`src/rtl/score_disp_pkg.sv`:
```
// score_disp_pkg: shared types and 7-segment patterns
// for the multiplexed score display.
package score_disp_pkg;

    typedef enum logic [1:0] {
        S_IDLE,
        S_LOAD,
        S_SHIFT,
        S_STORE
    } conv_state_t;

    // Active-low segment patterns, bit order {g,f,e,d,c,b,a}
    localparam logic [6:0] SEG_0     = 7'h40;
    localparam logic [6:0] SEG_1     = 7'h79;
    localparam logic [6:0] SEG_2     = 7'h24;
    localparam logic [6:0] SEG_3     = 7'h30;
    localparam logic [6:0] SEG_4     = 7'h19;
    localparam logic [6:0] SEG_5     = 7'h12;
    localparam logic [6:0] SEG_6     = 7'h02;
    localparam logic [6:0] SEG_7     = 7'h78;
    localparam logic [6:0] SEG_8     = 7'h00;
    localparam logic [6:0] SEG_9     = 7'h10;
    localparam logic [6:0] SEG_BLANK = 7'h7F;

    function automatic logic [6:0] seg_decode(input logic [3:0] d);
        logic [6:0] s;
        case (d)
            4'd0:    s = SEG_0;
            4'd1:    s = SEG_1;
            4'd2:    s = SEG_2;
            4'd3:    s = SEG_3;
            4'd4:    s = SEG_4;
            4'd5:    s = SEG_5;
            4'd6:    s = SEG_6;
            4'd7:    s = SEG_7;
            4'd8:    s = SEG_8;
            4'd9:    s = SEG_9;
            default: s = SEG_BLANK;
        endcase
        return s;
    endfunction

endpackage

```
`src/rtl/score_display_mux_bin2bcd.sv`:
```
// bin2bcd_seq: sequential double-dabble converter, one bit per
// cycle, saturating to all-nines when the value does not fit.
module bin2bcd_seq
    import score_disp_pkg::*;
#(
    parameter int VAL_W  = 14,
    parameter int DIGITS = 4
) (
    input  logic                  clk,
    input  logic                  rst,
    input  logic                  start_i,
    input  logic [VAL_W-1:0]      value_i,
    output logic                  done_o,
    output logic                  busy_o,
    output logic [4*DIGITS-1:0]   bcd_o
);
    localparam int BCD_W = 4 * DIGITS;
    localparam int CNT_W = $clog2(VAL_W + 1);
    localparam logic [63:0] MAXV = 64'(10 ** DIGITS - 1);

    conv_state_t       state_q;
    logic [CNT_W-1:0]  cnt_q;
    logic [VAL_W-1:0]  sh_q;
    logic [BCD_W-1:0]  acc_q;
    logic [BCD_W-1:0]  adj_d;
    logic              sat_q;
    logic              done_q;
    logic              busy_q;

    // Add 3 to every BCD digit of 5 or more before the next shift
    always_comb begin
        adj_d = acc_q;
        for (int i = 0; i < DIGITS; i++) begin
            if (adj_d[4*i +: 4] >= 4'd5) begin
                adj_d[4*i +: 4] = adj_d[4*i +: 4] + 4'd3;
            end
        end
    end

    // Converter FSM with registered done/busy
    always_ff @(posedge clk) begin
        if (rst) begin
            state_q <= S_IDLE;
            cnt_q   <= '0;
            sh_q    <= '0;
            acc_q   <= '0;
            sat_q   <= 1'b0;
            done_q  <= 1'b0;
            busy_q  <= 1'b0;
        end else begin
            done_q <= 1'b0;
            case (state_q)
                S_IDLE: begin
                    if (start_i) begin
                        state_q <= S_LOAD;
                        busy_q  <= 1'b1;
                    end
                end
                S_LOAD: begin
                    sh_q    <= value_i;
                    acc_q   <= '0;
                    sat_q   <= 64'(value_i) > MAXV;
                    cnt_q   <= '0;
                    state_q <= S_SHIFT;
                end
                S_SHIFT: begin
                    acc_q <= {adj_d[BCD_W-2:0], sh_q[VAL_W-1]};
                    sh_q  <= sh_q << 1;
                    cnt_q <= cnt_q + 1'b1;
                    if (cnt_q == CNT_W'(VAL_W - 1)) begin
                        state_q <= S_STORE;
                        busy_q  <= 1'b0;
                        done_q  <= 1'b1;
                    end
                end
                S_STORE: begin
                    state_q <= S_IDLE;
                end
                default: begin
                    state_q <= S_IDLE;
                end
            endcase
        end
    end

    assign done_o = done_q;
    assign busy_o = busy_q;
    assign bcd_o  = sat_q ? {DIGITS{4'h9}} : acc_q;

endmodule

```
`src/rtl/score_display_mux.sv`:
```
// score_display_mux: multiplexed 7-segment score display with
// round-robin BCD conversion, leading-zero blanking and blink.
module score_display_mux
    import score_disp_pkg::*;
#(
    parameter int FIELDS      = 2,
    parameter int DIGITS      = 4,
    parameter int VAL_W       = 14,
    parameter int REFRESH_DIV = 100000,
    parameter int BLINK_DIV   = 64
) (
    input  logic                    clk,
    input  logic                    rst,
    input  logic [FIELDS*VAL_W-1:0] values,
    input  logic [FIELDS-1:0]       blank_lz,
    input  logic [FIELDS-1:0]       blink,
    output logic [6:0]              cathode,
    output logic [7:0]              AN,
    output logic                    busy
);
    localparam int N     = FIELDS * DIGITS;
    localparam int BCD_W = 4 * DIGITS;
    localparam int PS_W  = $clog2(REFRESH_DIV);
    localparam int BL_W  = (BLINK_DIV > 1) ? $clog2(BLINK_DIV) : 1;
    localparam int FP_W  = (FIELDS > 1) ? $clog2(FIELDS) : 1;

    logic [PS_W-1:0]  presc_q;
    logic             slot_tick;
    logic [2:0]       idx_q;
    logic             frame_wrap;
    logic [BL_W-1:0]  frm_q;
    logic             phase_q;
    logic             lit_q;
    logic [FP_W-1:0]  fptr_q;
    logic [BCD_W-1:0] disp_q [FIELDS];
    logic             conv_done;
    logic [BCD_W-1:0] conv_bcd;
    logic [6:0]       cathode_q;
    logic [7:0]       an_q;

    logic [FP_W-1:0]  cur_f;
    logic [2:0]       cur_d;
    logic [BCD_W-1:0] upper;
    logic             lz_blank;
    logic [6:0]       cathode_d;
    logic [7:0]       an_d;

    assign slot_tick  = (presc_q == PS_W'(REFRESH_DIV - 1));
    assign frame_wrap = slot_tick && (idx_q == 3'(N - 1));

    // Prescaler, digit scan, frame/blink counters, first-lit flag
    always_ff @(posedge clk) begin
        if (rst) begin
            presc_q <= '0;
            idx_q   <= '0;
            frm_q   <= '0;
            phase_q <= 1'b0;
            lit_q   <= 1'b0;
        end else begin
            presc_q <= slot_tick ? '0 : presc_q + 1'b1;
            if (slot_tick) begin
                lit_q <= 1'b1;
                idx_q <= frame_wrap ? '0 : idx_q + 1'b1;
            end
            if (frame_wrap) begin
                if (frm_q == BL_W'(BLINK_DIV - 1)) begin
                    frm_q   <= '0;
                    phase_q <= ~phase_q;
                end else begin
                    frm_q <= frm_q + 1'b1;
                end
            end
        end
    end

    bin2bcd_seq #(
        .VAL_W  (VAL_W),
        .DIGITS (DIGITS)
    ) u_conv (
        .clk     (clk),
        .rst     (rst),
        .start_i (1'b1),
        .value_i (values[fptr_q*VAL_W +: VAL_W]),
        .done_o  (conv_done),
        .busy_o  (busy),
        .bcd_o   (conv_bcd)
    );

    // Capture finished conversions and step to the next field
    always_ff @(posedge clk) begin
        if (rst) begin
            fptr_q <= '0;
            for (int f = 0; f < FIELDS; f++) begin
                disp_q[f] <= '0;
            end
        end else if (conv_done) begin
            disp_q[fptr_q] <= conv_bcd;
            if (fptr_q == FP_W'(FIELDS - 1)) begin
                fptr_q <= '0;
            end else begin
                fptr_q <= fptr_q + 1'b1;
            end
        end
    end

    // Select, blank and decode the digit under the scan index
    always_comb begin
        cur_f    = FP_W'(int'(idx_q) / DIGITS);
        cur_d    = 3'(int'(idx_q) % DIGITS);
        upper    = disp_q[cur_f] >> {cur_d, 2'b00};
        lz_blank = blank_lz[cur_f] && (cur_d != 3'd0) && (upper == '0);
        cathode_d = lz_blank ? SEG_BLANK : seg_decode(upper[3:0]);
        an_d = 8'hFF;
        if (!(blink[cur_f] && phase_q)) begin
            an_d[idx_q] = 1'b0;
        end
    end

    // Register the drive so cathode and anodes switch together
    always_ff @(posedge clk) begin
        if (rst) begin
            cathode_q <= SEG_BLANK;
            an_q      <= 8'hFF;
        end else if (lit_q) begin
            cathode_q <= cathode_d;
            an_q      <= an_d;
        end
    end

    assign cathode = cathode_q;
    assign AN      = an_q;

endmodule

```
`config.mk`:
```
export PLATFORM = ihp-sg13g2
export DESIGN_NAME = score_display_mux
export DESIGN_NICKNAME = d
export VERILOG_FILES = /design/src/rtl/score_disp_pkg.sv /design/src/rtl/score_display_mux_bin2bcd.sv /design/src/rtl/score_display_mux.sv
export SDC_FILE = /design/constraint.sdc
export NUM_CORES = 1
export LEC_CHECK = 0
export BUFFER_PORTS_ARGS = -buffer_cell sg13g2_buf_4
export CORE_ASPECT_RATIO = 2
export CORE_MARGIN = 17
export CORE_UTILIZATION = 53
export DETAILED_ROUTE_END_ITERATION = 10
export MAX_ROUTING_LAYER = Metal4
export PLACE_DENSITY_LB_ADDON = 0.08
export RECOVER_POWER = 100
export SLEW_MARGIN = 10
export SYNTH_ARGS = -nofsm -noshare
export SYNTH_HDL_FRONTEND = slang
export SYNTH_SLANG_ARGS = --single-unit
```
`constraint.sdc`:
```
create_clock -name clk -period 1.6 [get_ports clk]
set_input_delay 0.4 -clock clk [delete_from_list [all_inputs] [get_ports clk]]
set_output_delay 0.4 -clock clk [all_outputs]
set_load 0.01 [all_outputs]
```
Word level (Yosys, flattened, before mapping)
Memories as Yosys holds them, arrays and structs flattened. A register that Yosys moved wholly into a read port is not among the register bits.
Index checks and enable logic that the tools add are counted.
- add/sub/neg operators: 9
- $mul: 1
- div/mod/pow operators: 0
- magnitude comparators: 8
- eq/ne operators: 8
- shifts and indexed selects: 2
- mux-type cells: 34
- bitwise logic cells: 3
- reduce and logical (&&, ||, !) cells: 15
- operators with widths (cell ; number):
    2-to-1 mux 16 bit ; 2
    one-hot mux 16 bit (2 select lines) ; 1
    one-hot mux 14 bit (2 select lines) ; 1
    indexed part select 28 x 6 -> 14 bit ; 1
    adder 17 x 1 -> 17 bit, second input constant ; 1
    == test 17 bit, second input constant ; 1
    2-to-1 mux 1 bit ; 17
    >= comparator 4 x 3 -> 1 bit, second input constant ; 4
    logical NOT 16 bit ; 1
    OR reduction 16 bit ; 1
    >> shifter 16 x 4 -> 16 bit ; 1
    greater-than comparator 14 bit, second input constant ; 1
    adder 4 x 2 -> 4 bit, second input constant ; 3
    2-to-1 mux 4 bit ; 3
    2-to-1 mux 8 bit ; 1
    NOT 8 bit ; 1
    one-hot mux 2 bit (4 select lines) ; 1
    one-hot mux 4 bit (2 select lines) ; 1
    2-to-1 mux 7 bit ; 1
    adder 6 x 1 -> 6 bit, second input constant ; 1
    == test 6 bit, second input constant ; 1
    2-to-1 mux 3 bit ; 2
    2-to-1 mux 6 bit ; 1
    logical AND 1 bit ; 5
    other kinds (22) ; 27
- flip-flop bits (word level): 83
- bits in latches: 0
- bits in writable memories: 32
- memory bits (read-only): 112
- input port bits: 34
- output and inout bits: 16
- word-level logic and storage cells: 97
- memories kept: 2
- memories (memory ; words ; bits a word ; read ports ; clocked after Yosys merged registers in ; write ports ; line ; text):
    (name not given) ; 16 ; 7 ; 1 ; 0 ; 0 ; score_disp_pkg.sv:27 ; case (d)
    disp_q ; 2 ; 16 ; 1 ; 1 ; 2 ; score_display_mux.sv:35 ; logic [BCD_W-1:0] disp_q [FIELDS];

Depth between registers and ports, before layout
Gate-level depths: netlist of the first run.
- word-level depth: 6
- mapped depth: 9
- gate-level depth less buffers: 6

Cells and area by module
A second synthesis of the first run with hierarchy kept.
- cells, all modules: 696
- area, all modules: 11536.8 µm²
- by module, submodules not included (module ; times used ; cells an instance ; area an instance (µm²)):
    score_display_mux ; 1 ; 417 ; 7400.7
    bin2bcd_seq ; 1 ; 279 ; 4136.1

Worst setup path before layout of the first run
Ideal clock, no wire load.
- path type: reg2reg
- start: register (tool-made name)
- end: register cathode_q[5], in the netlist cathode[5]
- setup time: 0.136 ns
- data arrival time: 1.222 ns
- slack: 0.242 ns
- cell stages (with the launch flop): 8
- path buffers: 1
- path through: dfrbpq_1 -> buf_16 -> mux2_1 -> mux4_1 -> or2_1 -> nor2b_1 -> nor4_2 -> a22oi_1
- RTL lines (item ; line ; text):
    end signal: assignment ; score_display_mux.sv:125 ; cathode_q <= cathode_d;
    end: declaration ; score_display_mux.sv:38 ; logic [6:0] cathode_q;

==> results.md, run 1 <==
- Startpoint types: flop
- Logic pwr share: 0.045
- DIE HEIGHT: 243 µm
- Status: complete, but fails checks
- Slew Limit Fails: 0
- Leakage: 0.494 µW
- Crit path time final: 1530 ps
- N_taps: 0
- Net Switching: 1440 µW
- PwrDens: 581 nW/µm²
- CTS max path bufs: 3
- Initial antenna violation count: 0
- Crit path buffers/inverters: 2
- Vias per cell: roughly 6
- VDD IR-drop max: 14400 µV
- CP max FO: 8
- Final net count: 966
- Commonest cells post-synth: dfrbpq_1, nor2_1, buf_1
- Non-filler cells, final: 942
- Largest net degree at the start of global routing: 17
- Switching share of power: 0.169
- CP endpoint kind: flop
- Cts bufs inserted: 49
- CP Depth: 8
- Slowest CP cell: mux4_1
- 1st-iter DRT viols: 476
- Setup-failing EPs final: 0
- Fill cells: 1032
- Pin slew with the least headroom to its limit: around 270 ps
- Final instance area: 14700 µm²
- Max-fanout violation count: 1
- Top cell type by total area after synthesis: dfrbpq_1
- Crit-path leading delay family: multiplexers
- TritonCTS clock tree: built
- Detailed-route via count: 5677
- Crit path kind: flop to flop
- Fmax: 655 MHz
- H-tree levels: 5
- Ys flop type: dfrbpq_1
- Placer Congestion: slightly below 0.7
- Hold Crit Depth: 2
- Yosys reg bits: 116
- 1st-pass router iterations: 4
- Violated checks: fanout limit
- Width of the die: 138 µm
- Standard-cell rows: 54
- Share of cells above drive strength 1: 0.0955
- Placement Cell Area: 13100 µm²
- Drt wl/cell: 23.2 µm
- Critical path required time: ~1800 ps
- Most numerous cell in the Yosys netlist: dfrbpq_1
- Core footprint: 21200 µm²
- Critical Path Max Stage Delay: 270 ps
- CTS clk-pin slew, worst paths: 20 ps
- Dpl hpwl: 16900 µm
- Clock Latency Late Sink: 360 ps
- Share of Yosys cell area claimed by the top area cell type: 0.492
- First-pass GRT wire length: 35200 µm
- Fin util: 0.693
- R2R cell count: 8
- Vias in the first global route: 5395
- Diode count: 0
- Cell variety after synth: 32
- Total power: roughly 8500 µW
- ANT nets after route: 0
- # port buffers: 49
- Critical path arrival: approximately 1800 ps
- Max_slew headroom: 0.892
- Placed Cells: 880
- Sequential area share after synthesis: 0.492
- Most used cell, CP: buf_2
- Worst path cell trace: buf_2, mux2_1, mux4_1, or2_1, nor2b_1, nor4_2, buf_2, a22oi_1
- Final wirelength: 21900 µm
- Synthesis-to-finish area growth: 27.1%
- Starting Density: 0.545
- Internal Power: a little over 7000 µW
- Total grt overflow: 0
- Ports: 50
- Sequential power share: 0.468
- Cells after Synth: approximately 710
- Ranking of synthesized cells by area: dfrbpq_1, mux2_1, nor2_1
- Post-synthesis average cell area: 16.3 µm²
- CTS Hold Bufs: 0
- DRC: 0
- Max-cap violations: 0
- Netlist Area Pre-Place: 11500 µm²
- Final hold vios: 0
- CTS Root Cell: buf_8
- Setup TNS: 0 ps
- GRT Total Usage: 0.129
- Tcrit/Tclk final: 0.954
- Clock Power Share: 0.488
- Fin Clk Skew: between 6 and 7 ps
- Hold WC Path Type: flop to flop
- Clk sinks: 116
- Die ar.: 33600 µm²
- Synth warn: 1
[power groups by stage]
| stage | logic, µW | clock network, µW | registers, µW |
|---|---|---|---|
| 5_1_grt | 425 | 4340 | 3990 |
| 6_report | 380 | 4160 | 3990 |
| 2_1_floorplan | 251 | 0 | 4000 |
| 3_5_place_dp | 373 | 0 | 4020 |
| 4_1_cts | 375 | 4190 | 3990 |
| 3_3_place_gp | 363 | 0 | 4020 |
[cell families (layout without fill, tap and decap cells)]
| group | after synthesis | after routing | synth area share |
|---|---|---|---|
| compound gates | 145 | 145 | 0.126 |
| xor+xnor | 30 | 30 | 0.0377 |
| buf+inv | 82 | 202 | 0.0527 |
| flops | 116 | 116 | 0.492 |
| mux | 38 | 38 | 0.0649 |
| other cells | 1 | 116 | 0.000629 |
| simple gates | 295 | 295 | 0.225 |
[sequential cells by signal, indices dropped and copies added, names as in the netlist, named ones only]
signal,cells
u_conv.acc_q,16
lit_q,1
AN,8
u_conv.sh_q,14
presc_q,17
cathode,7
phase_q,1
u_conv.done_o,1
fptr_q,1
frm_q,6
u_conv.sat_q,1
u_conv.cnt_q,4
u_conv.state_q,2
idx_q,3
disp_q,32
u_conv.busy_o,1
[cell usage in the layout (no fill, tap or decap), types with 33 or more instances in the layout]
cell        n
nand2_1    40
a22oi_1    42
tiehi     116
buf_1      67
o21ai_1    45
nor2b_1    39
a21oi_1    45
mux2_1     35
buf_4      34
buf_8      33
inv_1      36
nor2_1     87
dfrbpq_1  116
[metrics by stage]
| step | hold slack, ps | worst slack, ps |
|---|---|---|
| after floorplan | 274 | 242 |
| after global placement | 290 | 101 |
| after detailed placement | 291 | 56.8 |
| after CTS | 299 | 46.4 |
| after global routing | 306 | -2.27 |
| final | 292 | 73.0 |
[worst paths after layout]
path	start	endpoint	slack, ps
min	cathode[0]	cathode[0]	290
max reg2reg	flop	cathode[5]	70
min reg2reg	cathode[0]	cathode[0]	290
max	flop	cathode[5]	70
[worst register-to-register path, stage by stage (launching register included)]
cell and delay (ps):
dfrbpq_1 170, buf_2 140, mux2_1 200, mux4_1 270
or2_1 170, nor2b_1 100, nor4_2 130, buf_2 130
a22oi_1 80
[cell type report]
class	instances	area, µm²	share of cell area
sequential	116	5680	0.387
clock buffer	49	1500	0.103
tie	116	842	0.0574
clock inverter	12	65.3	0.00445
timing repair buffer	117	1180	0.0808
multi-input combinational	508	5260	0.358
inverter	24	131	0.00891
[what timing repair did]
| item | 4_1_cts | 5_1_grt |
|---|---|---|
| endpoints found under the setup margin | 0 | 6 |
| hold endpoints to repair | 0 | 0 |
| setup buffers | 0 | 1 |
| resized for setup | 0 | 2 |
[per-layer routing]
| layer | vias to the layer above | wire length [µm] | global-route usage |
|---|---|---|---|
| Metal5 | - | 0 | - |
| Metal4 | 0 | 1260 | 0.00585 |
| Metal3 | 246 | 7380 | 0.106 |
| Metal2 | 2528 | 13200 | 0.281 |
| Metal1 | 2903 | - | - |
No activity file was read; power rests on OpenSTA's default activity.
==> run 2: changes to the inputs <==
--- a/config.mk
+++ b/config.mk
@@ -10,6 +10,7 @@
 export CORE_MARGIN = 17
 export CORE_UTILIZATION = 53
 export DETAILED_ROUTE_END_ITERATION = 10
+export GPL_ROUTABILITY_DRIVEN = 0
 export MAX_ROUTING_LAYER = Metal4
 export PLACE_DENSITY_LB_ADDON = 0.08
 export RECOVER_POWER = 100
==> constraint.sdc (replaced) <==
create_clock -name clk -period 1.6 [get_ports clk]
set_input_delay 0.08 -clock clk [delete_from_list [all_inputs] [get_ports clk]]
set_output_delay 0.08 -clock clk [all_outputs]
set_load 0.01 [all_outputs]
==> run 2 against run 1 <==
- the flow still finishes with violations (fanout limit)
- final cell count rose by 0.21%
- combinational power fell by 1%
- cell area rose by 0.16%
- sequential share of layout area fell by 0.062 points
- critical path depth fell by 1
- register-to-register slack barely moved
- critical endpoint unchanged
- largest cell class unchanged
- highest routed layer unchanged
==> results.md, run 2 (synthesized netlist as in run 1, its figures left out) <==
- Status: complete, but fails checks
- Violated checks: fanout limit
- Crit path buffers/inverters: 1
- Setup TNS: 0 ps
- CP max FO: 8
- Detailed-route via count: 5522
- TritonCTS clock tree: built
- Tcrit/Tclk final: 0.946
- Critical path arrival: 1750 ps
- Cts bufs inserted: 49
- CTS Root Cell: buf_8
- RSZ-0062 raised after global routing: true
- Largest net degree at the start of global routing: 17
- 1st-iter DRT viols: 475
- Core footprint: 21200 µm²
- PwrDens: 579 nW/µm²
- Critical path required time: 1830 ps
- Synthesis-to-finish area growth: 27.3%
- Pin slew with the least headroom to its limit: 259 ps
- Share of cells above drive strength 1: 0.0922
- Max-cap violations: 0
- Final hold vios: 0
- GRT Total Usage: 0.130
- DIE HEIGHT: 243 µm
- Drt wl/cell: ~23 µm
- Non-filler cells, final: 944
- Width of the die: ~140 µm
- CTS clk-pin slew, worst paths: 30 ps
- DRC: 0
- Critical Path Max Stage Delay: 260 ps
- Largest register FFs: 32
- Endpoint, Worst Hold: u_conv.sh_q[7]
- Ports: 50
- R2R cell count: 7
- Leakage: just under 0.5 µW
- Slew Limit Fails: 0
- Gr busiest metal: Metal2
- Most frequent cells in the layout: dfrbpq_1, tiehi, nor2_1, buf_1
- Fmax: roughly 660 MHz
- Most flops, register: disp_q
- Vias in the first global route: around 5400
- VDD IR-drop max: between 10000 and 15000 µV
- Grt Metal2 use: 0.290
- Slowest CP cell: nor4_2
- 1st-pass router iterations: 5
- Fin Clk Skew: 11.3 ps
- FF-to-FF End: cathode[5]
- Startpoint types: flop
- Setup-failing EPs final: 0
- H-tree levels: 5
- # port buffers: just under 50
- Clock Latency Late Sink: 370 ps
- ANT nets after route: 0
- Max-fanout violation count: 1
- GR Util Metal4: 0.00111
- Crit-path leading delay family: simple AND/OR/NAND/NOR gates
- First-pass GRT wire length: roughly 36000 µm
- Final wirelength: 21800 µm
- CTS max path bufs: 3
- N_taps: 0
- Reg-to-reg setup timing slack: 90 ps
- Worst path cell trace: buf_4, mux2_1, mux4_1, or2_1, nor2b_1, nor4_2, a22oi_1
- Hold Crit Depth: 4
- Die ar.: 33600 µm²
- Standard-cell rows: 54
- Crit path kind: flop to flop
- Crit path time final: 1510 ps
- Vias per cell: 5.85
- Max_slew headroom: 0.897
- Worst Hold Launch: values[7]
- Metal3 usage in global routing: 0.106
- Hold WC Path Type: input port to flop
- Final net count: 968
- Initial antenna violation count: 0
- Registers with the most flip-flops: disp_q (32), presc_q (17), u_conv.acc_q (16)
- Clk sinks: approximately 120
- Placed Cells: 875
- Starting Density: 0.545
- Dpl hpwl: 16800 µm
- Total grt overflow: 0
- CP endpoint kind: flop
- Diode count: 0
-- run 2: cell types whose count changed in the layout (fill, tap and decap cells not counted), sizes merged --
| cell | delta |
|---|---|
| dlygate4sd2 | +2 |
| buf | -1 |
| dlygate4sd3 | +1 |
-- run 2: worst min-delay path: stages --
cell and delay (ps):
buf_4 60, mux2_1 110, nand2_1 40, a221oi_1 60
-- run 2: layout make-up --
cell class                 count  area (µm²)
clock buffer                  49        1500
timing repair buffer         119        1220
clock inverter                12        65.3
sequential                   116        5680
fill                        1041        6470
inverter                      24         131
tie                          116         842
multi-input combinational    508        5250
-- run 2: worst max path at each step --
stage / start / endpoint / slack (ps) / depth (start not counted)
5_1_grt: flop / cathode[5] / -10 / 7
2_1_floorplan: flop / cathode[5] / 240 / 7
6_report: flop / cathode[5] / 90 / 7
3_3_place_gp: flop / cathode[5] / 100 / 8
3_5_place_dp: flop / cathode[5] / 50 / 8
4_1_cts: flop / cathode[5] / 30 / 8
-- run 2: what timing repair did --
item,4_1_cts,5_1_grt
gates resized for setup,0,4
setup buffers,0,7
hold buffers,1,0
hold endpoints to repair,4,0
endpoints found under the setup margin,0,8
-- run 2: power breakdown --
| group | internal [µW] | total, µW | switching, µW |
|---|---|---|---|
| sequential | 3960 | 3990 | 32.0 |
| combinational | 153 | 376 | 223 |
| clock | 2980 | 4150 | 1170 |
-- run 2: layer usage --
layer   share of wire  wire, µm  vias to the layer above
Metal1              -         -                     2885
Metal2           0.62     13500                     2473
Metal3           0.33      7210                      164
Metal4          0.048      1040                        0
Metal5              0         0                        -
-- run 2: stage by stage --
| stage | power [µW] | utilization | instance area [µm²] | hold slack, ps | setup slack (ps) |
|---|---|---|---|---|---|
| floorplan | 4250 | - | 12400 | 254 | 242 |
| global placement | 4370 | 0.618 | 13100 | 290 | 96.9 |
| detailed placement | 4390 | 0.618 | 13100 | 291 | 50.9 |
| CTS | 8550 | 0.692 | 14700 | 3.37 | 32.3 |
| global route | 8760 | 0.694 | 14700 | 12.7 | -10.4 |
| finish | 8510 | 0.694 | 14700 | 27.3 | 87.0 |
==> run 3: changes to the inputs <==
--- a/config.mk
+++ b/config.mk
@@ -5,6 +5,7 @@
 export SDC_FILE = /design/constraint.sdc
 export NUM_CORES = 1
 export LEC_CHECK = 0
+export ABC_AREA = 1
 export BUFFER_PORTS_ARGS = -buffer_cell sg13g2_buf_4
 export CORE_ASPECT_RATIO = 2
 export CORE_MARGIN = 17
==> run 3 against run 2 <==
- the run still ends with fanout limit unresolved
- final cell count rose by 2.9%
- cell area fell by 4.2%
- fmax up 1.7%
- non-clock buffer count shrank 3
- sequential share of layout area rose by 1.7 points
- synthesized cell count increased by 0.85%
- core utilization is 2.3 points higher
- sequential cell count unchanged
- first-iteration DRC count shrank 7.6%
- sequential power about the same
- global-route usage increased by 0.20 points
- critical endpoint is now cathode[0]
==> results.md, run 3 <==
- Setup-failing EPs final: 0
- CP max FO: 8
- Placement Cell Area: 12300 µm²
- DRC: 0
- Startpoint types: flop
- Most frequent cells in the layout: dfrbpq_1, tiehi, inv_1, o21ai_1, nand2_1
- Commonest cells post-synth: dfrbpq_1, inv_1, o21ai_1
- Compound-cell area share of the yosys netlist: 0.170
- CTS max path bufs: 3
- CP endpoint kind: flop
- Vias in the first global route: roughly 5300
- Final setup margin: 112 ps
- Diode count: 0
- PwrDens: roughly 600 nW/µm²
- Place WS: about 28 ps
- Top cell type by total area after synthesis: dfrbpq_1
- VDD IR-drop max: 9610 µV
- GRT Total Usage: 0.132
- Ports: 50
- Cells after Synth: 713
- Clk sinks: 116
- Wire length on Metal3: approximately 7000 µm
- TritonCTS clock tree: built
- CTS Root Cell: buf_8
- XOR/XNOR share of the synthesized area: 0
- Detailed-route via count: 5506
- Violated checks: fanout limit
- Crit path time final: 1490 ps
- Wl on Metal2: roughly 13000 µm
- Status: complete, but fails checks
- Width of the die: 134 µm
- Final hold vios: 0
- CTS clk-pin slew, worst paths: roughly 20 ps
- Largest net degree at the start of global routing: 17
- # port buffers: 49
- Vias per cell: 5.67
- Tcrit/Tclk final: 0.930
- Critical path arrival: 1730 ps
- Die ar.: 31400 µm²
- Ys flop type: dfrbpq_1
- Synthesis-to-finish area growth: 32.3%
- Yosys reg bits: 116
- Sequential area share after synthesis: 0.535
- Largest family of logic cells by synthesized area: simple AND/OR/NAND/NOR gates
- Critical path required time: 1840 ps
- Setup TNS: 0 ps
- 1st-iter DRT viols: roughly 440
- Synth warn: 1
- Most numerous cell in the Yosys netlist: dfrbpq_1
- Hold WC Path Type: input port to flop
- WHS: 21.0 ps
- Core footprint: 19600 µm²
- Slew Limit Fails: 0
- First-pass GRT wire length: 33900 µm
- Initial antenna violation count: 0
- Most flops, register: disp_q
- Max-fanout violation count: 1
- Standard-cell rows: 52
- Total grt overflow: 0
- Drt wl/cell: between 20 and 25 µm
- Share of cells above drive strength 1: 0.112
- 1st-pass router iterations: 4
- Max_slew headroom: 0.879
- Final instance area: 14100 µm²
- Starting Density: 0.542
- Final net count: 995
- Crit path kind: flop to flop
- Final wirelength: 21200 µm
- Clock Latency Late Sink: around 360 ps
- Pin slew with the least headroom to its limit: 304 ps
- Leakage: 0.428 µW
- Cell variety after synth: 25
- Max-cap violations: 0
- Registers with the most flip-flops: disp_q (32), presc_q (17), u_conv.acc_q (16)
- Dpl hpwl: 16500 µm
- Cts bufs inserted: 49
- Total power: 8420 µW
- Largest register FFs: 32
- Mux share of post-synthesis cell area: 0.00683
- Fmax: 672 MHz
- Post-synthesis average cell area: 14.9 µm²
- ANT nets after route: 0
- RSZ-0062 raised after global routing: true
- DIE HEIGHT: 234 µm
- Ranking of synthesized cells by area: dfrbpq_1, o21ai_1, nand2_1
- Share of Yosys cell area claimed by the top area cell type: 0.535
- Metal4 wire len: 1370 µm
- N_taps: 0
- Post-synthesis simple-gate area fraction: 0.208
- Netlist Area Pre-Place: 10600 µm²
- H-tree levels: 5
- Fin Clk Skew: 6.11 ps
==> run 3: cell count changes after synthesis, sizes merged, moves of 24 or more <==
cell,delta
a22oi,-24
o21ai,+50
buf,-24
mux2,-31
nor2b,-31
nor2,-26
inv,+80
nand2,+44
==> run 3: stage by stage <==
stage                     std cells  utilization
after floorplan                 828            -
after global placement          897        0.628
after detailed placement        897        0.628
after CTS                       963        0.712
after global routing            971        0.717
final                           971        0.717
==> run 3: final cells by class <==
type,instances,area (µm²)
flip-flops and latches,116,5680
fillers,957,5560
multi-input cells,458,4110
clock buffers,49,1500
repair buffers,116,1290
tie cells,116,842
inverters,104,566
clock inverters,12,65.3
==> run 3: final timing paths <==
check / startpoint / slack (ps) / cells after the start / endpoint
max: flop / 110 / 11 / cathode[0]
min reg2reg: presc_q[0] / 280 / 1 / presc_q[0]
min: values[17] / 20 / 5 / u_conv.sh_q[3]
max reg2reg: flop / 110 / 11 / cathode[0]
==> run 3: timing repair <==
action                                  CTS  global route
gates resized for setup                   0             4
setup buffers                             0             8
endpoints found under the hold margin     4             0
hold buffers                              5             0
endpoints found under the setup margin    0            15
==> run 3: routing by layer <==
layer	GRT usage	vias up	share of wire
Metal3	0.113	193	0.33
Metal5	-	-	0
Metal4	0.0107	0	0.064
Metal1	-	2861	-
Metal2	0.276	2452	0.60
==> run 3: kinds of logic (layout without fill, tap and decap cells) <==
group           count (synthesis)  in the layout
flops                         116            116
buf+inv                       138            281
compound gates                190            190
other cells                     1            116
mux                             4              4
simple gates                  264            264
==> run 3: worst max-delay path: stages (launching register included) <==
cell	delay [ps]
dfrbpq_1	260
buf_8	120
buf_1	120
o21ai_1	130
a22oi_1	100
nand2_1	130
nor2_1	120
nand4_1	130
buf_4	110
nand3_1	40
nand2_1	80
nand2_1	40
==> run 3: power by group <==
part	switching (µW)	internal, µW
Sequential	23.5	3950
Clock	1150	2980
Combinational	198	118
